### config.mk
export PLATFORM = asap7
export DESIGN_NAME = sfifo_stream
export DESIGN_NICKNAME = d
export VERILOG_FILES = /design/src/rtl/sfifo_pkg.sv /design/src/rtl/sfifo_mem.sv /design/src/rtl/sfifo_stream.sv
export SDC_FILE = /design/constraint.sdc
export NUM_CORES = 1
export LEC_CHECK = 0
export BUFFER_PORTS_ARGS = -buffer_cell BUFx2_ASAP7_75t_R
export CAP_MARGIN = 20
export CORE_ASPECT_RATIO = 0.8
export CORE_UTILIZATION = 50
export CORNER = WC
export CTS_CLUSTER_DIAMETER = 20
export DETAILED_ROUTE_END_ITERATION = 6
export PLACE_DENSITY = 0.68
export SKIP_CTS_REPAIR_TIMING = 1
export SYNTH_ARGS = -nofsm -noshare
export SYNTH_HDL_FRONTEND = slang
export SYNTH_HIERARCHICAL = 1
export SYNTH_MINIMUM_KEEP_SIZE = 0
export SYNTH_SLANG_ARGS = --single-unit
### constraint.sdc
# times in ps, capacitances in fF
create_clock -name clk -period 1332 [get_ports clk]
set_clock_uncertainty 10 [all_clocks]
set_input_delay 266.4 -clock clk [delete_from_list [all_inputs] [get_ports clk]]
set_output_delay 266.4 -clock clk [all_outputs]
set_load 1 [all_outputs]
### src/rtl/sfifo_pkg.sv
// sfifo_pkg
// Shared helpers for the single-clock stream FIFO:
//   clog2            - address width needed for a given number of entries
//   RAM_AUTO/BLOCK/DISTRIBUTED - accepted values for the ram_style hint
package sfifo_pkg;

  localparam string RAM_AUTO        = "auto";
  localparam string RAM_BLOCK       = "block";
  localparam string RAM_DISTRIBUTED = "distributed";

  function automatic int clog2(input int n);
    int r = 0;
    while ((1 << r) < n) r++;
    return r;
  endfunction

endpackage

### src/rtl/sfifo_mem.sv
// sfifo_mem
// DATASIZE x DEPTH storage array, synchronous write, asynchronous read.
// The array has no reset: stale words are harmless because the pointers
// in the parent decide what is valid.
// Ports:
//   clk       rising-edge clock
//   wclken_i  write enable
//   waddr_i   write address
//   wdata_i   write data
//   raddr_i   read address (combinational read)
//   rdata_o   read data
module sfifo_mem
  import sfifo_pkg::*;
#(
  parameter int    DATASIZE = 32,
  parameter int    DEPTH    = 16,
  parameter string RAM_TYPE = RAM_DISTRIBUTED,
  localparam int   AW       = clog2(DEPTH)
) (
  input  logic                clk,
  input  logic                wclken_i,
  input  logic [AW-1:0]       waddr_i,
  input  logic [DATASIZE-1:0] wdata_i,
  input  logic [AW-1:0]       raddr_i,
  output logic [DATASIZE-1:0] rdata_o
);

  (* ram_style = RAM_TYPE *) logic [DATASIZE-1:0] mem_q [DEPTH];

  always_ff @(posedge clk) begin
    if (wclken_i) mem_q[waddr_i] <= wdata_i;
  end

  assign rdata_o = mem_q[raddr_i];

endmodule

### src/rtl/sfifo_stream.sv
// sfifo_stream
// Single-clock stream FIFO with valid/ready on both sides, occupancy count,
// almost-full/almost-empty flags, synchronous flush and an optional
// first-word-fall-through output register (OUT_REG=1 adds one slot).
// Ports:
//   clk, rst_n                 clock, async active-low reset
//   flush                      synchronous clear, beats push and pop
//   in_data/in_valid/in_ready  write side
//   out_data/out_valid/out_ready read side
//   count                      words held, output register included
//   almost_full/almost_empty   threshold flags decoded from count
module sfifo_stream
  import sfifo_pkg::*;
#(
  parameter int    DATASIZE     = 32,
  parameter int    ADDRSIZE     = 4,
  parameter string RAM_TYPE     = RAM_DISTRIBUTED,
  parameter int    OUT_REG      = 0,
  parameter int    AFULL_LEVEL  = (1 << ADDRSIZE) - 2,
  parameter int    AEMPTY_LEVEL = 2
) (
  input  logic                clk,
  input  logic                rst_n,
  input  logic                flush,
  input  logic [DATASIZE-1:0] in_data,
  input  logic                in_valid,
  output logic                in_ready,
  output logic [DATASIZE-1:0] out_data,
  output logic                out_valid,
  input  logic                out_ready,
  output logic [ADDRSIZE:0]   count,
  output logic                almost_full,
  output logic                almost_empty
);

  localparam logic [ADDRSIZE:0] PTR_ONE  = {{ADDRSIZE{1'b0}}, 1'b1};
  localparam logic [ADDRSIZE:0] AFULL_L  = AFULL_LEVEL[ADDRSIZE:0];
  localparam logic [ADDRSIZE:0] AEMPTY_L = AEMPTY_LEVEL[ADDRSIZE:0];

  logic [ADDRSIZE:0]   wptr_q, wptr_d, rptr_q, rptr_d, count_q, count_d;
  logic                arr_empty, arr_full, push, pop, arr_pop;
  logic [DATASIZE-1:0] rdata;

  assign arr_empty = (wptr_q == rptr_q);
  assign arr_full  = (wptr_q[ADDRSIZE-1:0] == rptr_q[ADDRSIZE-1:0]) &&
                     (wptr_q[ADDRSIZE] != rptr_q[ADDRSIZE]);

  // Decoded from registered pointers only, so out_ready never reaches in_ready.
  assign in_ready = !arr_full;
  assign push     = in_valid && in_ready;
  assign pop      = out_valid && out_ready;

  always_comb begin
    wptr_d  = wptr_q;
    rptr_d  = rptr_q;
    count_d = count_q;
    if (flush) begin
      wptr_d  = '0;
      rptr_d  = '0;
      count_d = '0;
    end else begin
      if (push)    wptr_d = wptr_q + PTR_ONE;
      if (arr_pop) rptr_d = rptr_q + PTR_ONE;
      case ({push, pop})
        2'b10:   count_d = count_q + PTR_ONE;
        2'b01:   count_d = count_q - PTR_ONE;
        default: count_d = count_q;
      endcase
    end
  end

  always_ff @(posedge clk or negedge rst_n) begin
    if (!rst_n) begin
      wptr_q  <= '0;
      rptr_q  <= '0;
      count_q <= '0;
    end else begin
      wptr_q  <= wptr_d;
      rptr_q  <= rptr_d;
      count_q <= count_d;
    end
  end

  assign count        = count_q;
  assign almost_full  = (count_q >= AFULL_L);
  assign almost_empty = (count_q <= AEMPTY_L);

  sfifo_mem #(
    .DATASIZE (DATASIZE),
    .DEPTH    (1 << ADDRSIZE),
    .RAM_TYPE (RAM_TYPE)
  ) u_mem (
    .clk      (clk),
    .wclken_i (push && !flush),
    .waddr_i  (wptr_q[ADDRSIZE-1:0]),
    .wdata_i  (in_data),
    .raddr_i  (rptr_q[ADDRSIZE-1:0]),
    .rdata_o  (rdata)
  );

  if (OUT_REG != 0) begin : g_oreg
    logic [DATASIZE-1:0] odata_q, odata_d;
    logic                ovalid_q, ovalid_d;

    // Refill the output register whenever it is free or being drained.
    assign arr_pop = (!ovalid_q || pop) && !arr_empty;

    always_comb begin
      odata_d  = odata_q;
      ovalid_d = ovalid_q;
      if (flush) begin
        ovalid_d = 1'b0;
      end else if (arr_pop) begin
        odata_d  = rdata;
        ovalid_d = 1'b1;
      end else if (pop) begin
        ovalid_d = 1'b0;
      end
    end

    always_ff @(posedge clk or negedge rst_n) begin
      if (!rst_n) begin
        odata_q  <= '0;
        ovalid_q <= 1'b0;
      end else begin
        odata_q  <= odata_d;
        ovalid_q <= ovalid_d;
      end
    end

    assign out_data  = odata_q;
    assign out_valid = ovalid_q;
  end else begin : g_direct
    assign arr_pop   = pop;
    assign out_data  = rdata;
    assign out_valid = !arr_empty;
  end

endmodule

==> results.json, run 1 <==
{
  "synth-simple-area-share_pct": 21.7,
  "drc": 0,
  "finalWorstSetupSlack_ps": 223,
  "initial_utilization_pct": 50.5,
  "drive_above_1_share_pct": 22.8,
  "cp_slowest_cell": "INVx4",
  "ant_nets": 0,
  "tritoncts": "done",
  "yosys.area.top_type": "DFFHQNx1",
  "vdd_ir_drop_max_v": 0.00110,
  "critPathTopFamily": "buffers and inverters",
  "synth.cell_area_um2": 359,
  "endpoint_kind": "output port",
  "hp-start": "u_mem/mem_q[1][13]$_DFFE_PP_",
  "synth-compound-area-share_pct": 24.2,
  "ys_warn_count": 33,
  "ios": 78,
  "slew_headroom_pct": 10.5,
  "synth_cells": 2784,
  "gp_congestion": 0.545,
  "synth_top_area_share_pct": 41.6,
  "cp_common_cell": "INVx4",
  "dieArea_um2": 830,
  "firstDrtPassIters": 4,
  "diodes": 0,
  "rows": 88,
  "setup_viol": 0,
  "rsz0062_at_grt": "no",
  "p_seq_share_pct": 48.4,
  "min_path_cells": 2,
  "criticalPathCategory": "register to output port",
  "r2r-start": "rptr_q[1]$_DFFE_PN0P_",
  "grt_pass1_vias": 20700,
  "area_growth_pct": 1.46,
  "pwr-share-comb_pct": 22.9,
  "htree_levels": 1,
  "synth_top_flop_cell": "DFFHQNx1",
  "layout.nets": 2734,
  "die-width_um": 32.0,
  "holdPathEnd": "u_mem/mem_q[1][13]$_DFFE_PP_",
  "cts_inserted_buffers": 29,
  "max_cap_violations": 0,
  "ys_seq_elements": 527,
  "grt_max_degree": 97,
  "pre_cts_ws_ps": 382,
  "synth_xor_area_share_pct": 0.714,
  "path_buf_inv": 4,
  "synthAdderAreaFrac_pct": 0.114,
  "core_area_um2": 711,
  "holdCritPathClass": "register to register",
  "mostFrequentLayoutCells": "DFFHQNx1, AO21x1, NOR2x1",
  "root_buffer": "BUFx8",
  "cp_max_fo": 96,
  "synthDistinctLibCells": 34,
  "drtIter0Drc": 665,
  "grt_pass1_wl_um": 11100,
  "leakage_nw": 4290,
  "status": "complete, no violations",
  "worstMarginPinSlew_ps": 286,
  "numClockSinks": 527,
  "maxSlewViolCount": 0,
  "r2r_slack_ps": 491,
  "p_int_mw": 0.740,
  "arrival_ps": 833,
  "worstPathCellList": "INVx4, INVx4, BUFx3, OA211x2, OA33x2, AND2x4, BUFx2",
  "fmax_mhz": 901,
  "whs_ps": 87.4,
  "max_stage_delay_ps": 135,
  "period_minus_slack_ps": 1109,
  "grt_usage_pct": 10.2,
  "power.density_nw_per_um2": 2730,
  "vias": 22900,
  "reg2regPathDepth": 9,
  "max-clock-path-buffers": 3,
  "async_reset_ff_share_pct": 2.85,
  "place_hpwl_um": 3950,
  "wirelength_um": 7230,
  "io_buffers": 77,
  "clk_latency_ps": 145,
  "fin_setup_tns_ps": 0,
  "synth_comb_area_leader": "compound AO/OA/AOI/OAI gates",
  "die_h_um": 26.0,
  "avgSynthCellArea_um2": 0.129,
  "cp_data_required_time_ps": 1056,
  "grt.overflow.total": 0,
  "power.switching_mw": 0.250,
  "yosys-top-cells-area": "DFFHQNx1, AO21x1, NOR2x1",
  "min_period_over_period_pct": 83.3,
  "startpoint_type": "register",
  "final_common_cell": "DFFHQNx1",
  "routedWlPerCell_um": 2.46,
  "clockPowerShare_pct": 28.7,
  "swShare_pct": 25.1,
  "timing.rr.end": "u_mem/mem_q[15][17]$_DFFE_PP_",
  "final-hold-violation-count": 0,
  "vias_per_cell": 7.81,
  "clk_pin_slew_worst_paths_ps": 24,
  "seq_area_frac_synth_pct": 43.1
}
==> through the flow <==
stage	util, %	std cells	power (mW)	cell area [um^2]
finish	51.3	2936	0.994	364
global route	51.3	2936	1.02	364
CTS	51.3	2936	0.997	364
detailed placement	49.4	2885	0.720	351
global placement	49.4	2885	0.718	351
floorplan	-	2798	0.691	360
==> cells in the mapped netlist, types with 2 or more instances <==
master,instances
DFFHQNx1,512
AO21x1,453
NOR2x1,452
NAND2x1,331
INVx1,277
OA211x2,258
BUFx2,125
OA21x2,66
OA33x2,64
BUFx6f,63
BUFx3,40
AND2x4,32
DFFASRHQNx1,15
AND3x1,13
AND2x2,9
BUFx4f,9
XNOR2x2,9
AND5x1,8
BUFx5,8
XOR2x2,7
OR2x2,5
OR4x1,5
AND4x1,3
OAI21x1,3
OR5x1,3
BUFx12f,2
FAx1,2
INVx2,2
OAI22x1,2
OR3x1,2
==> worst max-delay path by stage <==
stage / endpoint / start / cells after the start / slack, ps
after floorplan: count[3]$_DFFE_PN0P_ / rptr_q[0]$_DFFE_PN0P_ / 11 / 633
after global placement: out_data[9] / rptr_q[0]$_DFFE_PN0P_ / 7 / 396
after detailed placement: out_data[30] / rptr_q[0]$_DFFE_PN0P_ / 7 / 382
after CTS: out_data[9] / rptr_q[0]$_DFFE_PN0P_ / 7 / 224
after global routing: out_data[24] / rptr_q[0]$_DFFE_PN0P_ / 7 / 194
final: out_data[30] / rptr_q[0]$_DFFE_PN0P_ / 7 / 223
==> power groups by stage <==
stage | logic (mW) | registers (mW) | clock network [mW]
after floorplan | 0.201 | 0.490 | 0
after global placement | 0.225 | 0.493 | 0
after CTS | 0.228 | 0.481 | 0.288
after detailed placement | 0.227 | 0.493 | 0
after global routing | 0.239 | 0.484 | 0.298
final | 0.228 | 0.481 | 0.285
==> tightest hold or removal path, cell delays in order, from the launching register on <==
cell	delay [ps]
DFFHQNx1	79
NAND2x1	16
OA21x2	24
==> area by class of cell <==
cell class	instances	area [um^2]
Clock buffer	47	12.7
Clock inverter	4	0.350
Fill cell	3496	346
Inverter	279	12.4
Multi-Input combinational cell	1730	168
Sequential cell	527	155
Tap cell	221	6.44
Tie cell	15	0.656
Timing Repair Buffer	113	9.32
==> kinds of logic (layout without fill, tap and decap cells) <==
family                   after synthesis  in the layout
AND/OR/NAND/NOR                      863            863
XOR/XNOR                              16             16
adder cells (fa/ha/maj)                2              2
other                                  1             15
flip-flops                           527            527
buffers and inverters                526            443
AO/OA/AOI/OAI                        849            849
==> registers in the layout, indices dropped and copies added, names as in the netlist <==
name and flops:
u_mem/mem_q 512, wptr_q 5, rptr_q 5, count 5
==> layer usage <==
metal / share of wire (%) / GRT usage (%) / wire length [um] / vias up
M1: - / - / - / 9016
M2: 41 / 25.1 / 2990 / 12600
M3: 48 / 21.4 / 3490 / 1171
M4: 8.8 / 1.83 / 637 / 99
M5: 1.5 / 1.13 / 111 / 0
M6: 0 / 0 / 0 / 0
M7: 0 / 0 / 0 / -
No activity file was read; power rests on OpenSTA's default activity.
==> run 2: changes to the inputs <==
ABC_AREA = 1   (was unset)
PLACE_DENSITY = 0.71   (was 0.68)
clock period = 898 ps   (was 1332 ps; I/O delays follow)
==> run 2 against run 1 <==
- largest power group unchanged
- critical endpoint is now out_data[19]
- largest cell class unchanged
- global-route usage increased by 0.069 points
- final area increased by 11%
- via count increased by 7.2%
- critical path depth unchanged
==> results.json, run 2 <==
{
  "seq_area_frac_synth_pct": 38.6,
  "r2r-start": "rptr_q[1]$_DFFE_PN0P_",
  "cp_max_fo": 28,
  "diodes": 0,
  "placed_cell_area_um2": 391,
  "tritoncts": "done",
  "period_minus_slack_ps": 870,
  "clk_pin_slew_worst_paths_ps": 26,
  "dp.cells": 3066,
  "vias": 24600,
  "die_h_um": 27.4,
  "min_period_over_period_pct": 96.8,
  "firstDrtPassIters": 4,
  "largest_register_ffs": 512,
  "drtIter0Drc": 339,
  "regMostFlops": "u_mem/mem_q",
  "startpoint_type": "register",
  "arrival_ps": 680,
  "synthDistinctLibCells": 40,
  "synth_top_flop_cell": "DFFHQNx1",
  "gp_congestion": 0.551,
  "worstMarginPinSlew_ps": 263,
  "r2r_slack_ps": 121,
  "grt_pass1_wl_um": 12300,
  "synth_top_area_share_pct": 37.2,
  "status": "complete, no violations",
  "io_buffers": 77,
  "vdd_ir_drop_max_v": 0.00175,
  "ant_nets": 0,
  "yosysMostFrequentCell": "NAND2x1",
  "power.density_nw_per_um2": 3460,
  "timing.rr.end": "u_mem/mem_q[3][18]$_DFFE_PP_",
  "whs_ps": 28.4,
  "yosys.area.top_type": "DFFHQNx1",
  "fin_cells": 3124,
  "synthTopCellsByCount": "NAND2x1, DFFHQNx1, OAI21x1",
  "ys_seq_elements": 527,
  "layout.nets": 2907,
  "fmax_mhz": 1150,
  "leakage_nw": 5110,
  "maxSlewViolCount": 0,
  "drc": 0,
  "async_reset_ff_share_pct": 2.85,
  "holdCritPathClass": "input pin to async pin",
  "area_growth_pct": 0.726,
  "htree_levels": 1,
  "numClockSinks": 527,
  "setup_viol": 0,
  "synth.cell_area_um2": 402,
  "criticalPathCategory": "register to output port",
  "root_buffer": "BUFx8",
  "rsz0062_at_grt": "no",
  "synth_cells": 2952,
  "wirelength_um": 7960,
  "grt_pass1_vias": 22700,
  "max_cap_violations": 0,
  "vias_per_cell": 7.87,
  "slew_headroom_pct": 17.8,
  "ys_warn_count": 33,
  "finish.instance_area_um2": 405,
  "endpoint_kind": "output port",
  "drive_above_1_share_pct": 17.3,
  "yosys-top-cells-area": "DFFHQNx1, NAND2x1, OAI21x1",
  "final-hold-violation-count": 0,
  "routedWlPerCell_um": 2.55,
  "grt_usage_pct": 10.3,
  "avgSynthCellArea_um2": 0.136,
  "reg2regPathDepth": 12,
  "cp_data_required_time_ps": 708,
  "clk_latency_ps": 150,
  "power.total_mw": 1.40,
  "fin_setup_tns_ps": 0,
  "ios": 78,
  "core_area_um2": 795,
  "grt_max_degree": 105,
  "max-clock-path-buffers": 3,
  "place_hpwl_um": 5070,
  "mostFrequentLayoutCells": "NAND2x1, DFFHQNx1, OAI21x1",
  "initial_utilization_pct": 50.6,
  "final_common_cell": "NAND2x1",
  "dieArea_um2": 922,
  "die-width_um": 33.7,
  "cts_inserted_buffers": 29,
  "rows": 93,
  "grt.overflow.total": 0
}
## run 2: cell types whose count changed in the layout (fill, tap and decap cells not counted), moves of 192 or more
cell	delta
AO21x1	-386
AOI21x1	+343
INVx1	-192
NAND2x1	+379
NOR2x1	-328
OA211x2	-258
OAI21x1	+487
## run 2: critical path, stage by stage (launching register included)
cell         delay, ps
DFFASRHQNx1        136
INVx4               79
BUFx4              117
AOI21x1             47
AOI21x1             28
NAND2x1             32
NAND2x2             22
BUFx2               30
## run 2: kinds of logic (layout without fill, tap and decap cells)
family | count (synthesis) | in the layout | share of synthesized area (%)
AOI/OAI and AO/OA | 1055 | 1055 | 29.6
and+or+nand+nor | 978 | 978 | 21.9
DFF | 527 | 527 | 38.6
buffers and inverters | 375 | 300 | 9.18
xor gates and xnor gates | 14 | 14 | 0.577
adders and majority gates | 2 | 2 | 0.102
other | 1 | 15 | 0.0109
## run 2: per-layer routing
metal  vias up  GRT usage (%)  routed length, um
M1        9396              -                  -
M2       14000           25.7               3330
M3        1082           21.3               3910
M4         115           1.62                576
M5           0           1.21                138
M6           0              0                  0
M7           -              0                  0
## run 2: how the worst max path moves through the flow
stage / startpoint / to / slack [ps] / cells after the start
finish: rptr_q[2]$_DFFE_PN0P_ / out_data[19] / 28 / 7
global route: rptr_q[2]$_DFFE_PN0P_ / out_data[19] / 0.2 / 7
CTS: rptr_q[1]$_DFFE_PN0P_ / out_data[26] / -18 / 9
detailed placement: rptr_q[1]$_DFFE_PN0P_ / out_data[26] / 151 / 9
global placement: rptr_q[1]$_DFFE_PN0P_ / out_data[26] / 161 / 9
floorplan: rptr_q[3]$_DFFE_PN0P_ / count[3]$_DFFE_PN0P_ / 305 / 10
## run 2: per-stage QoR
stage,setup slack (ps),utilization (%)
floorplan,305,-
global placement,161,49.2
detailed placement,151,49.2
CTS,-18.4,50.8
global route,0.182,50.9
finish,28.3,50.9
## run 2: report_power, final
part	internal [mW]	switching, mW
Clock	0.234	0.192
Combinational	0.123	0.169
Sequential	0.633	0.0431
Total	0.990	0.405
## run 2: area by class of cell
cell class / count / area (um^2)
fillers: 3865 / 390
multi-input cells: 2049 / 210
flip-flops and latches: 527 / 155
repair buffers: 152 / 14.1
clock buffers: 50 / 12.7
well taps: 233 / 6.79
inverters: 94 / 5.15
tie cells: 15 / 0.656
clock inverters: 4 / 0.408
